### src/rtl/clk_period_meter_if.sv
`default_nettype none
// ============================================================================
// clk_period_meter_if : control and result bundle of the clock period meter
// Revision 1.0
// ============================================================================
interface clk_period_meter_if #(
  parameter int divisor_width = 16
);
  logic                     EN;
  logic                     BCLK_in;
  logic [divisor_width-1:0] Period;
  logic [divisor_width-1:0] High_Time;
  logic [divisor_width-1:0] Low_Time;
  logic                     Valid;
  logic                     Timeout;
  logic                     Busy;

  modport master (
    output EN,
    output BCLK_in,
    input  Period,
    input  High_Time,
    input  Low_Time,
    input  Valid,
    input  Timeout,
    input  Busy
  );

  modport slave (
    input  EN,
    input  BCLK_in,
    output Period,
    output High_Time,
    output Low_Time,
    output Valid,
    output Timeout,
    output Busy
  );
endinterface
`default_nettype wire

### src/rtl/clk_period_meter.sv
`default_nettype none
// ============================================================================
// clk_period_meter : measures period / high / low time of an async clock
// Revision 1.0
// ============================================================================
module clk_period_meter #(
  parameter int divisor_width = 16,
  parameter int SYNC_STAGES   = 2
) (
  input wire clk,
  input wire rst_n,
  clk_period_meter_if.slave bus
);

  typedef enum logic [1:0] {
    IDLE       = 2'd0,
    WAIT_RISE  = 2'd1,
    MEASURE_HI = 2'd2,
    MEASURE_LO = 2'd3
  } state_t;

  localparam logic [divisor_width-1:0] COUNT_MAX = {divisor_width{1'b1}};
  localparam logic [divisor_width-1:0] COUNT_ONE = {{(divisor_width-1){1'b0}}, 1'b1};

  logic [SYNC_STAGES-1:0]   sync_q;
  logic                     bclk_prev;
  logic                     bclk_sync;
  logic                     rise;
  logic                     fall;

  state_t                   state;
  state_t                   state_nx;
  logic [divisor_width-1:0] count;
  logic [divisor_width-1:0] count_nx;
  logic [divisor_width-1:0] count_inc;
  logic [divisor_width-1:0] hi_cnt;
  logic [divisor_width-1:0] hi_cnt_nx;
  logic [divisor_width-1:0] period_q;
  logic [divisor_width-1:0] period_nx;
  logic [divisor_width-1:0] high_q;
  logic [divisor_width-1:0] high_nx;
  logic [divisor_width-1:0] low_q;
  logic [divisor_width-1:0] low_nx;
  logic                     valid_q;
  logic                     valid_nx;
  logic                     timeout_q;
  logic                     timeout_nx;

  // Synchronizer and edge detector run regardless of EN so a level is ready on enable
  always_ff @(posedge clk or negedge rst_n) begin
    if (!rst_n) begin
      sync_q    <= '0;
      bclk_prev <= 1'b0;
    end else begin
      sync_q    <= {sync_q[SYNC_STAGES-2:0], bus.BCLK_in};
      bclk_prev <= sync_q[SYNC_STAGES-1];
    end
  end

  assign bclk_sync = sync_q[SYNC_STAGES-1];
  assign rise      = bclk_sync & ~bclk_prev;
  assign fall      = ~bclk_sync & bclk_prev;
  assign count_inc = (count == COUNT_MAX) ? count : count + COUNT_ONE;

  always_ff @(posedge clk or negedge rst_n) begin
    if (!rst_n) begin
      state     <= IDLE;
      count     <= '0;
      hi_cnt    <= '0;
      period_q  <= '0;
      high_q    <= '0;
      low_q     <= '0;
      valid_q   <= 1'b0;
      timeout_q <= 1'b0;
    end else begin
      state     <= state_nx;
      count     <= count_nx;
      hi_cnt    <= hi_cnt_nx;
      period_q  <= period_nx;
      high_q    <= high_nx;
      low_q     <= low_nx;
      valid_q   <= valid_nx;
      timeout_q <= timeout_nx;
    end
  end

  always_comb begin
    state_nx   = state;
    count_nx   = count;
    hi_cnt_nx  = hi_cnt;
    period_nx  = period_q;
    high_nx    = high_q;
    low_nx     = low_q;
    valid_nx   = 1'b0;
    timeout_nx = timeout_q;

    if (!bus.EN) begin
      state_nx   = IDLE;
      count_nx   = '0;
      timeout_nx = 1'b0;
    end else begin
      case (state)
        IDLE: begin
          state_nx = WAIT_RISE;
          count_nx = '0;
        end
        WAIT_RISE: begin
          if (rise) begin
            state_nx = MEASURE_HI;
            count_nx = COUNT_ONE;
          end
        end
        MEASURE_HI: begin
          if (fall) begin
            hi_cnt_nx = count;
            count_nx  = count_inc;
            state_nx  = MEASURE_LO;
          end else if (count == COUNT_MAX) begin
            timeout_nx = 1'b1;
            state_nx   = WAIT_RISE;
          end else begin
            count_nx = count_inc;
          end
        end
        MEASURE_LO: begin
          // A closing rise on the terminal count still completes the measurement
          if (rise) begin
            period_nx  = count;
            high_nx    = hi_cnt;
            low_nx     = count - hi_cnt;
            valid_nx   = 1'b1;
            timeout_nx = 1'b0;
            count_nx   = COUNT_ONE;
            state_nx   = MEASURE_HI;
          end else if (count == COUNT_MAX) begin
            timeout_nx = 1'b1;
            state_nx   = WAIT_RISE;
          end else begin
            count_nx = count_inc;
          end
        end
        default: begin
          state_nx = IDLE;
          count_nx = '0;
        end
      endcase
    end
  end

  assign bus.Period    = period_q;
  assign bus.High_Time = high_q;
  assign bus.Low_Time  = low_q;
  assign bus.Valid     = valid_q;
  assign bus.Timeout   = timeout_q;
  assign bus.Busy      = (state == MEASURE_HI) || (state == MEASURE_LO);

endmodule
`default_nettype wire

### src/flat_wrapper.sv
// flat-port wrapper written by rule: the top's interface ports become plain ports
module clk_period_meter_flat 
#(
  parameter int divisor_width = 16,
  parameter int SYNC_STAGES   = 2
)
  (clk, rst_n, bus_EN, bus_BCLK_in, bus_Period, bus_High_Time, bus_Low_Time, bus_Valid, bus_Timeout, bus_Busy);
  clk_period_meter_if #(.divisor_width(divisor_width)) bus_i ();
  input wire clk;
  input wire rst_n;
  input wire logic [$bits(bus_i.EN)-1:0] bus_EN;
  input wire logic [$bits(bus_i.BCLK_in)-1:0] bus_BCLK_in;
  output wire logic [$bits(bus_i.Period)-1:0] bus_Period;
  output wire logic [$bits(bus_i.High_Time)-1:0] bus_High_Time;
  output wire logic [$bits(bus_i.Low_Time)-1:0] bus_Low_Time;
  output wire logic [$bits(bus_i.Valid)-1:0] bus_Valid;
  output wire logic [$bits(bus_i.Timeout)-1:0] bus_Timeout;
  output wire logic [$bits(bus_i.Busy)-1:0] bus_Busy;
  assign bus_i.EN = bus_EN;
  assign bus_i.BCLK_in = bus_BCLK_in;
  assign bus_Period = bus_i.Period;
  assign bus_High_Time = bus_i.High_Time;
  assign bus_Low_Time = bus_i.Low_Time;
  assign bus_Valid = bus_i.Valid;
  assign bus_Timeout = bus_i.Timeout;
  assign bus_Busy = bus_i.Busy;
  clk_period_meter #(.divisor_width(divisor_width), .SYNC_STAGES(SYNC_STAGES)) u_core (.clk(clk), .rst_n(rst_n), .bus(bus_i));
endmodule
### config.mk
export PLATFORM = asap7
export DESIGN_NAME = clk_period_meter_flat
export DESIGN_NICKNAME = d
export VERILOG_FILES = /design/src/rtl/clk_period_meter_if.sv /design/src/rtl/clk_period_meter.sv /design/src/flat_wrapper.sv
export SDC_FILE = /design/constraint.sdc
export NUM_CORES = 1
export LEC_CHECK = 0
export ABC_CLOCK_PERIOD_IN_PS = 610
export BUFFER_PORTS_ARGS = -buffer_cell BUFx2_ASAP7_75t_R
export CORE_MARGIN = 1.5
export CORE_UTILIZATION = 60
export CORNER = WC
export DETAILED_ROUTE_END_ITERATION = 10
export PLACE_DENSITY = 0.82
export SYNTH_ARGS = -nofsm -noshare
export SYNTH_HDL_FRONTEND = slang
export SYNTH_SLANG_ARGS = --single-unit
### constraint.sdc
# times in ps, capacitances in fF
create_clock -name clk -period 610 [get_ports clk]
set_clock_uncertainty 20 [all_clocks]
set_input_delay 122 -clock clk [delete_from_list [all_inputs] [get_ports clk]]
set_output_delay 122 -clock clk [all_outputs]
set_load 5 [all_outputs]
==> results of run 1 <==
[cell usage in the layout (no fill, tap or decap), types with 7 or more instances in the layout]
cell / n
DFFASRHQNx1: 87
TIEHIx1: 87
INVx1: 80
OA21x2: 63
BUFx2: 62
NAND2x1: 54
AND2x2: 46
AO21x1: 28
XNOR2x2: 22
NOR2x1: 15
OR2x2: 13
OR3x1: 12
OA211x2: 12
BUFx4: 10
OR4x1: 9
AND3x1: 8
AO32x1: 7
[metrics by stage]
stage          instance area [um2]  std cells  total power [mW]  util [%]
6_report                      85.3        750             0.367      71.0
5_1_grt                       85.3        750             0.379      71.0
4_1_cts                       85.3        750             0.368      71.0
3_5_place_dp                  83.5        733             0.289      69.5
3_3_place_gp                  83.5        733             0.288      69.5
2_1_floorplan                 78.5        619             0.260         -
[kinds of logic (layout without fill, tap and decap cells)]
| kind of cell | count (synthesis) | in the layout | share of synthesized area (%) |
|---|---|---|---|
| and+or+nand+nor | 164 | 164 | 19.8 |
| AOI/OAI and AO/OA | 141 | 141 | 22.0 |
| buffers and inverters | 110 | 161 | 7.70 |
| DFF | 87 | 87 | 44.1 |
| xor gates and xnor gates | 27 | 27 | 5.79 |
| adders and majority gates | 3 | 3 | 0.624 |
| other | 1 | 87 | 0.0585 |
[final timing paths]
path | slack (ps) | end | cells after the start | startpoint
worst max-delay path | 76 | u_core.count[11] | 6 | u_core.count[3]
worst min-delay path | 28 | u_core.sync_q[0] | 2 | bus_BCLK_in
worst max register to register | 76 | u_core.count[11] | 6 | u_core.count[3]
worst min register to register | 48 | u_core.sync_q[1] | 1 | u_core.sync_q[0]
max in group asynchronous | 398 | u_core.bclk_prev | 2 | rst_n
min in group asynchronous | 38 | u_core.bus.Valid | 1 | rst_n
[per-layer routing]
metal	global-route usage (%)	wire [um]	up-vias
M7	0	0	-
M6	0	0	0
M5	2.70	41	0
M4	1.90	137	49
M3	18.6	726	339
M2	20.8	527	2868
M1	-	-	1922
[flip-flops by register name, summed over array words and instances, names as in the netlist]
signal                cells
u_core.hi_cnt            16
u_core.bus.Period        16
u_core.state              2
u_core.sync_q             2
u_core.bus.Timeout        1
u_core.bus.Low_Time      16
u_core.bus.High_Time     16
u_core.bclk_prev          1
u_core.count             16
u_core.bus.Valid          1
[cell usage after synthesis (4+ instances only)]
master and count:
AO32x1 7, OA211x2 12, AO22x1 5, XOR2x2 5
OA21x2 63, XNOR2x2 22, AOI21x1 4, INVx1 80
AND2x2 46, AND3x1 8, OR4x1 9, NAND2x1 54
DFFASRHQNx1 87, NOR2x1 15, AOI221x1 5, OR2x2 13
BUFx2 27, AO21x1 28, OR3x1 12
[repair_timing]
item / 4_1_cts / 5_1_grt
hold endpoints to repair: 1 / 0
hold buffers: 1 / 0
setup endpoints to repair: 0 / 0
[report_power, final]
part / switching [mW] / total (mW) / internal [mW]
logic: 0.0729 / 0.134 / 0.0605
clock network: 0.0433 / 0.0806 / 0.0373
registers: 0.0176 / 0.152 / 0.135
[final cells by class]
cell class	instances	area, um2	share of cell area [%]
multi-input combinational	335	36.0	42.2
clock inverter	2	0.160	0.188
sequential	87	33.0	38.6
clock buffer	14	1.59	1.86
tap	80	2.33	2.73
timing repair buffer	64	4.88	5.72
tie	87	3.81	4.46
inverter	81	3.59	4.20
==> results.md, run 1 <==
* Via density at ~6.9
* Clk buf depth at 2
* GRT Util Overall at approximately 9.0%
* Peak Freq at approximately 1.9 GHz
* # diodes at 0
* Initial Utilization at 62.2%
* Final hold slack at 27.9 ps
* Synthesized area at 74.8 um2
* Routability cong. at between 0.5 and 0.6
* Antenna-violating nets left at 0
* Power Density at about 4300 nW/um2
* Die width at 14.2 um
* Minimum clock period at ~530 ps
* WP buf/inv at 0
* Final hold vios at 0
* Pre-CTS setup slack at between 80 and 90 ps
* H-tree depth at 3
* CTS tree: done
* Status: completed
* Crit Path Max Fanout at 5
* # DRC at 0
* Synth Flop Type: DFFASRHQNx1
* Slowest cell on the critical path: DFFASRHQNx1
* Leak at 868 nW
* RSZ-0062 raised after global routing: no
* Maximum Capacitance Violations at 0
* Total die area at around 200 um2
* Cts repair resizes at 0
* First-pass DRT Iterations at 4
* Worst hold-check path type: in -> reg
* DP HPWL at 1090 um
* Wire per inst at 1.91 um
* Area grow syn2layout at 14.1%
* Setup bufs post-CTS at 0
* Final worst slack at about 76 ps
* PortBufs at 54
* Synth cell types at 37
* Sink Count at between 80 and 90
* Vias in the first global route at ~4.7k
* Worst path cell trace: OR4x1 -> OR4x1 -> OR3x1 -> OR3x1 -> OR2x2 -> AOI221x1
* Synthesis Warnings at 1
* Setup TNS at 0 ps
* Overflow after GRT at 0
* Clock root cell: BUFx4
* WP data required at 651 ps
* Final setup fails at 0
* Largest net degree at the start of global routing at 56
* Fin nets at 670
* Synth Register Bits at 87
* Area share of the largest cell type after synthesis at 44.1%
* Critical path type: reg -> reg
* # rows at 40
* CP max stage delay at around 120 ps
* Async SR Flop Fraction at 100%
* Worst slew pin tran at 204 ps
* CTS buffer count at 9
* CP Capture Type: flop
* Ranking of synthesized cells by area: DFFASRHQNx1 (44%), OA21x2 (8.6%), NAND2x1 (6.3%)
* Syn avg cell area at approximately 0.14 um2
* Skew-Pair Late Insertion Delay at 96 ps
* VDD IR max at between 0.003 and 0.004 V
* Vias after detailed routing at approximately 5.2k
* Worst slew margin at between 30% and 40%
* Global-route wire length before repair at around 2300 um
* Post-synthesis sequential area ratio at around 44%
* Mapped Cells at roughly 530
* Crit start category: flop
* Core Area at ~120 um2
* Share of cells above drive strength 1 at a little under two fifths
* Initial DRC count at around 120
* Post-Route WL at about 1400 um
* Family with the most delay on the worst path: simple AND/OR/NAND/NOR gates
* Fillcell total at about 670
* Worst-path clk slew at approximately 38 ps
* IO Count at 55
* Die Height at ~14 um
* Fin crit share at slightly below 90%
* Yosys top cell by area: DFFASRHQNx1
* Arrival @ worst endpoint at about 570 ps
* Slew Limit Fails at 0
(Power assumes the default switching activity.)
==> run 2: changes to the inputs <==
--- a/config.mk
+++ b/config.mk
@@ -10,7 +10,9 @@
 export CORE_MARGIN = 1.5
 export CORE_UTILIZATION = 60
 export CORNER = WC
+export CTS_CLUSTER_SIZE = 20
 export DETAILED_ROUTE_END_ITERATION = 10
+export GPL_TIMING_DRIVEN = 0
 export PLACE_DENSITY = 0.82
 export SYNTH_ARGS = -nofsm -noshare
 export SYNTH_HDL_FRONTEND = slang
==> results.md, run 2 (synthesis gave the netlist of run 1 again) <==
* Status: completed (unchanged)
* Power Density at 4230 nW/um2 (was 4300 nW/um2)
* Minimum clock period at 582 ps (was 534 ps)
* Core Area at 120 um2 (unchanged)
* Overflow after GRT at 0 (unchanged)
* # rows at 40 (unchanged)
* Initial Utilization at 62.2% (unchanged)
* Switching Share at 36.0% (was 36.4%)
* Die Height at 14.2 um (unchanged)
* Placement Cell Area at 85.5 um2 (was 83.5 um2)
* Maximum Capacitance Violations at 0 (unchanged)
* WP buf/inv at 0 (unchanged)
* Global-route wire length before repair at 2420 um (was 2320 um)
* Worst slew pin tran at 159 ps (was 204 ps)
* Internal cell power at 235 uW (was 232 uW)
* Sequential power share at 40.6% (was 41.5%)
* CTS buffer count at 9 (unchanged)
* IO Count at 55 (unchanged)
* Peak Freq at 1.72 GHz (was 1.87 GHz)
* # diodes at 0 (unchanged)
* DP HPWL at 1190 um (was 1090 um)
* Share of cells above drive strength 1 at 39.6% (was 37.6%)
* Post-Route WL at 1520 um (was 1430 um)
* WP data required at 651 ps (about the same)
* Wire length on M4 at 143 um (was 137 um)
* Worst-path clk slew at 37 ps (was 38 ps)
* CTS tree: done (unchanged)
* PortBufs at 54 (unchanged)
* Total die area at 201 um2 (unchanged)
* Wire per inst at 1.97 um (was 1.91 um)
* Total power at 369 uW (was 367 uW)
* Routability cong. at 0.545 (was 0.574)
* Sink Count at 87 (unchanged)
* Die width at 14.2 um (unchanged)
* Family with the most delay on the worst path: simple AND/OR/NAND/NOR gates (unchanged)
* Fin cells at 772 (was 750)
* Worst slew margin at 50.2% (was 36.1%)
* # DRC at 0 (unchanged)
* DP Cell Count at 755 (was 733)
* Clock share of power at 21.8% (was 22.0%)
* Final hold vios at 0 (unchanged)
* VDD IR max at 0.00328 V (was 0.00310 V)
* Finished layout cell area at 87.3 um2 (was 85.3 um2)
* Via density at 6.95 (was 6.90)
* RSZ-0062 raised after global routing: no (unchanged)
* Crit path depth at 6 (unchanged)
* CP Capture Type: flop (unchanged)
* Commonest non-fill, non-tap cells in the layout: DFFASRHQNx1 (87), TIEHIx1 (87), BUFx2 (83), INVx1 (80), OA21x2 (63) (was DFFASRHQNx1 (87), TIEHIx1 (87), INVx1 (80), OA21x2 (63), BUFx2 (62))
* Clock root cell: BUFx4 (unchanged)
* Initial DRC count at 101 (was 124)
* Combinational share of power at 37.6% (was 36.5%)
* Slowest cell on the critical path: DFFASRHQNx1 (unchanged)
* Clk buf depth at 2 (unchanged)
* Vias after detailed routing at 5369 (was 5178)
* Fin nets at 692 (was 670)
* Slew Limit Fails at 0 (unchanged)
* Crit Path Max Fanout at 8 (was 5)
* Sw Pwr at 133 uW (was 134 uW)
* WL M2 at 548 um (was 527 um)
* Reg2Reg Setup Slack at 28 ps (was 76 ps)
* M3 wire len at 788 um (was 726 um)
* GRT Util Overall at 9.58% (was 9.01%)
* Worst path cell trace: OR4x1 -> OR4x1 -> OR3x1 -> OR3x1 -> OR2x2 -> AOI221x1 (unchanged)
* Largest net degree at the start of global routing at 33 (was 56)
* Setup bufs post-CTS at 0 (unchanged)
* Area grow syn2layout at 16.8% (was 14.1%)
* Fin crit share at 95.4% (was 87.5%)
* Setup TNS at 0 ps (unchanged)
* Antenna-violating nets left at 0 (unchanged)
* First-pass DRT Iterations at 3 (was 4)
* Worst hold-check path type: in -> async (was in -> reg)
* R2R depth at 6 (unchanged)
* Fillcell total at 637 (was 671)
* Leak at 911 nW (was 868 nW)
* Critical path type: reg -> reg (unchanged)
* Reg2reg end: u_core.count[11] (unchanged)
* Vias in the first global route at 4907 (was 4716)
* CP max stage delay at 156 ps (was 125 ps)
* Finished Core Util at 72.7% (was 71.0%)
* Skew-Pair Late Insertion Delay at 96 ps (about the same)
* H-tree depth at 3 (unchanged)
* Arrival @ worst endpoint at 623 ps (was 575 ps)
* Crit start category: flop (unchanged)
* Worst R2R Start: u_core.count[1] (was u_core.count[3])
* Final setup fails at 0 (unchanged)
==> run 2: repair_timing <==
action                                 CTS  global route
endpoints found under the hold margin    1             0
hold buffers                             1             0
gates resized for setup                  0             0
==> run 2: worst max-delay path by stage <==
stage | start | endpoint | slack (ps)
finish | u_core.count[1] | u_core.count[11] | 28
global route | u_core.count[1] | u_core.count[11] | 18
CTS | u_core.count[1] | u_core.count[11] | 33
detailed placement | u_core.count[1] | u_core.count[11] | 40
global placement | u_core.count[1] | u_core.count[11] | 43
floorplan | u_core.count[1] | u_core.count[11] | 81
==> run 2: cell type report <==
cell class	instances	area, um2	area share, %
well taps	80	2.33	2.67
multi-input cells	335	36.0	41.2
tie cells	87	3.81	4.36
clock inverters	2	0.146	0.167
clock buffers	14	1.62	1.85
repair buffers	57	4.68	5.36
plain buffers	29	2.20	2.52
inverters	81	3.56	4.07
flip-flops and latches	87	33.0	37.8
==> run 2: per-stage QoR <==
step	worst slack, ps	hold WS, ps
floorplan	80.8	47.2
global placement	42.9	50.1
detailed placement	39.5	51.4
CTS	33.4	16.2
global route	18.0	12.3
finish	28.2	16.5
==> run 2: power groups by stage <==
stage | clock (mW) | sequential, mW | combinational, mW
floorplan | 0 | 0.150 | 0.110
global placement | 0 | 0.152 | 0.136
detailed placement | 0 | 0.153 | 0.139
CTS | 0.0818 | 0.150 | 0.139
global route | 0.0861 | 0.151 | 0.145
finish | 0.0805 | 0.150 | 0.139
==> run 2: metal layers <==
layer	part of all wire (%)	track usage (%)	vias up
M3	52	20.0	362
M4	9.4	2.02	49
M2	36	21.9	2991
M7	0	0	-
M5	2.5	2.80	0
M6	0	0	0
M1	-	-	1967
==> run 3: changes to the inputs <==
--- a/config.mk
+++ b/config.mk
@@ -7,13 +7,16 @@
 export LEC_CHECK = 0
 export ABC_CLOCK_PERIOD_IN_PS = 610
 export BUFFER_PORTS_ARGS = -buffer_cell BUFx2_ASAP7_75t_R
+export CELL_PAD_IN_SITES_DETAIL_PLACEMENT = 0
+export CELL_PAD_IN_SITES_GLOBAL_PLACEMENT = 1
 export CORE_MARGIN = 1.5
-export CORE_UTILIZATION = 60
+export CORE_UTILIZATION = 48
 export CORNER = WC
 export CTS_CLUSTER_SIZE = 20
 export DETAILED_ROUTE_END_ITERATION = 10
 export GPL_TIMING_DRIVEN = 0
-export PLACE_DENSITY = 0.82
+export PLACE_DENSITY_LB_ADDON = 0.1
+export RECOVER_POWER = 100
 export SYNTH_ARGS = -nofsm -noshare
 export SYNTH_HDL_FRONTEND = slang
 export SYNTH_SLANG_ARGS = --single-unit
==> results.md, run 3 (synthesis gave the netlist of run 1 again) <==
* Core Area at 151 um2 (was 120 um2)
* Setup bufs post-CTS at 0 (unchanged)
* Crit Path Max Fanout at 9 (was 8)
* CTS buffer count at 9 (unchanged)
* Largest net degree at the start of global routing at 34 (was 33)
* GRT Util Overall at 7.87% (was 9.58%)
* Fin nets at 692 (unchanged)
* Final setup fails at 0 (unchanged)
* Die Height at 15.5 um (was 14.2 um)
* Finished Core Util at 57.6% (was 72.7%)
* Critical path type: reg -> reg (unchanged)
* # rows at 45 (was 40)
* Wire per inst at 1.98 um (was 1.97 um)
* Via density at 6.64 (was 6.95)
* Initial DRC count at 106 (was 101)
* Peak Freq at 1.73 GHz (was 1.72 GHz)
* Minimum clock period at 577 ps (was 582 ps)
* DP HPWL at 1200 um (was 1190 um)
* Area grow syn2layout at 16.2% (was 16.8%)
* Leak at 894 nW (was 911 nW)
* Fillcell total at 862 (was 637)
* Commonest non-fill, non-tap cell in the layout: BUFx2
* H-tree depth at 3 (unchanged)
* Cts repair resizes at 0 (unchanged)
* Worst slew margin at 27.1% (was 50.2%)
* Vias after detailed routing at 5195 (was 5369)
* Power Density at 4190 nW/um2 (was 4230 nW/um2)
* Placement Cell Area at 85.8 um2 (was 85.5 um2)
* Commonest non-fill, non-tap cells in the layout: BUFx2 (88), DFFASRHQNx1 (87), TIEHIx1 (87), INVx1 (80), OA21x2 (63) (was DFFASRHQNx1 (87), TIEHIx1 (87), BUFx2 (83), INVx1 (80), OA21x2 (63))
* DP Cell Count at 765 (was 755)
* Sink Count at 87 (unchanged)
* First-pass DRT Iterations at 4 (was 3)
* # DRC at 0 (unchanged)
* Initial Utilization at 49.6% (was 62.2%)
* PortBufs at 54 (unchanged)
* Maximum Capacitance Violations at 0 (unchanged)
* Post-Route WL at 1550 um (was 1520 um)
* Final hold vios at 0 (unchanged)
* Clock root cell: BUFx4 (unchanged)
* Total die area at 240 um2 (was 201 um2)
* IO Count at 55 (unchanged)
* Crit start category: flop (unchanged)
* CTS Hold Bufs at 1 (unchanged)
* Overflow after GRT at 0 (unchanged)
* Vias in the first global route at 4748 (was 4907)
* Fin cells at 782 (was 772)
* Share of cells above drive strength 1 at 39.6% (unchanged)
* Skew-Pair Late Insertion Delay at 95 ps (was 96 ps)
* Worst hold-check path type: in -> reg (was in -> async)
* Finished layout cell area at 86.9 um2 (was 87.3 um2)
* Clk buf depth at 2 (unchanged)
* Final worst slack at 33.3 ps (was 28.2 ps)
* Antenna-violating nets left at 0 (unchanged)
* Global-route wire length before repair at 2440 um (was 2420 um)
* Arrival @ worst endpoint at 625 ps (was 623 ps)
* Worst slew pin tran at 233 ps (was 159 ps)
* Setup TNS at 0 ps (unchanged)
* WP data required at 658 ps (was 651 ps)
* Worst-path clk slew at 39 ps (was 37 ps)
* Status: completed (unchanged)
* Routability cong. at 0.530 (was 0.545)
* # diodes at 0 (unchanged)
* CP Capture Type: flop (unchanged)
* Pre-CTS setup slack at 45.8 ps (was 39.5 ps)
* VDD IR max at 0.00121 V (was 0.00328 V)
* Die width at 15.5 um (was 14.2 um)
* Fin crit share at 94.5% (was 95.4%)
* Slew Limit Fails at 0 (unchanged)
* RSZ-0062 raised after global routing: no (unchanged)
* CTS tree: done (unchanged)
[run 3: path summary, 6_finish.rpt]
kind / start / slack [ps] / end / depth (start not counted)
setup reg to reg: u_core.count[1] / 33 / u_core.count[4] / 7
max in group asynchronous: rst_n / 327 / u_core.bus.Period[3] / 2
hold reg to reg: u_core.sync_q[0] / 48 / u_core.sync_q[1] / 1
hold / removal: bus_BCLK_in / 28 / u_core.sync_q[0] / 2
min in group asynchronous: rst_n / 32 / u_core.bus.Valid / 1
setup / recovery: u_core.count[1] / 33 / u_core.count[4] / 7
[run 3: critical path: stages (launching register included)]
cell and delay, ps:
DFFASRHQNx1 152, OR4x1 97, OR3x1 53, BUFx3 43
OAI22x1 59, NOR2x1 46, XNOR2x2 50, AND2x2 28
[run 3: metrics by stage]
stage	total power, mW	hold WS [ps]
floorplan	0.260	47.2
global placement	0.290	49.1
detailed placement	0.292	49.7
CTS	0.367	20.1
global route	0.377	20.3
finish	0.364	28.2
[run 3: cell type report]
type,count,area (um2),area share [%]
clock inverters,2,0.175,0.201
inverters,81,3.56,4.09
flip-flops and latches,87,33.0,37.9
well taps,90,2.62,3.02
tie cells,87,3.81,4.38
multi-input cells,335,36.0,41.4
clock buffers,14,1.41,1.63
repair buffers,57,4.16,4.78
plain buffers,29,2.20,2.53
[run 3: metal layers]
layer  up-vias  GRT usage (%)  wire length (um)
M7           -              0                 0
M6           0              0                 0
M5           0           2.14                35
M4          41           1.78               104
M3         248           16.0               764
M2        2940           18.4               644
M1        1966              -                 -
[run 3: power by group]
part           switching (mW)  internal [mW]  total, mW
sequential             0.0147          0.135      0.149
combinational          0.0752         0.0618      0.138
clock                  0.0445         0.0324     0.0769
total                   0.134          0.229      0.364
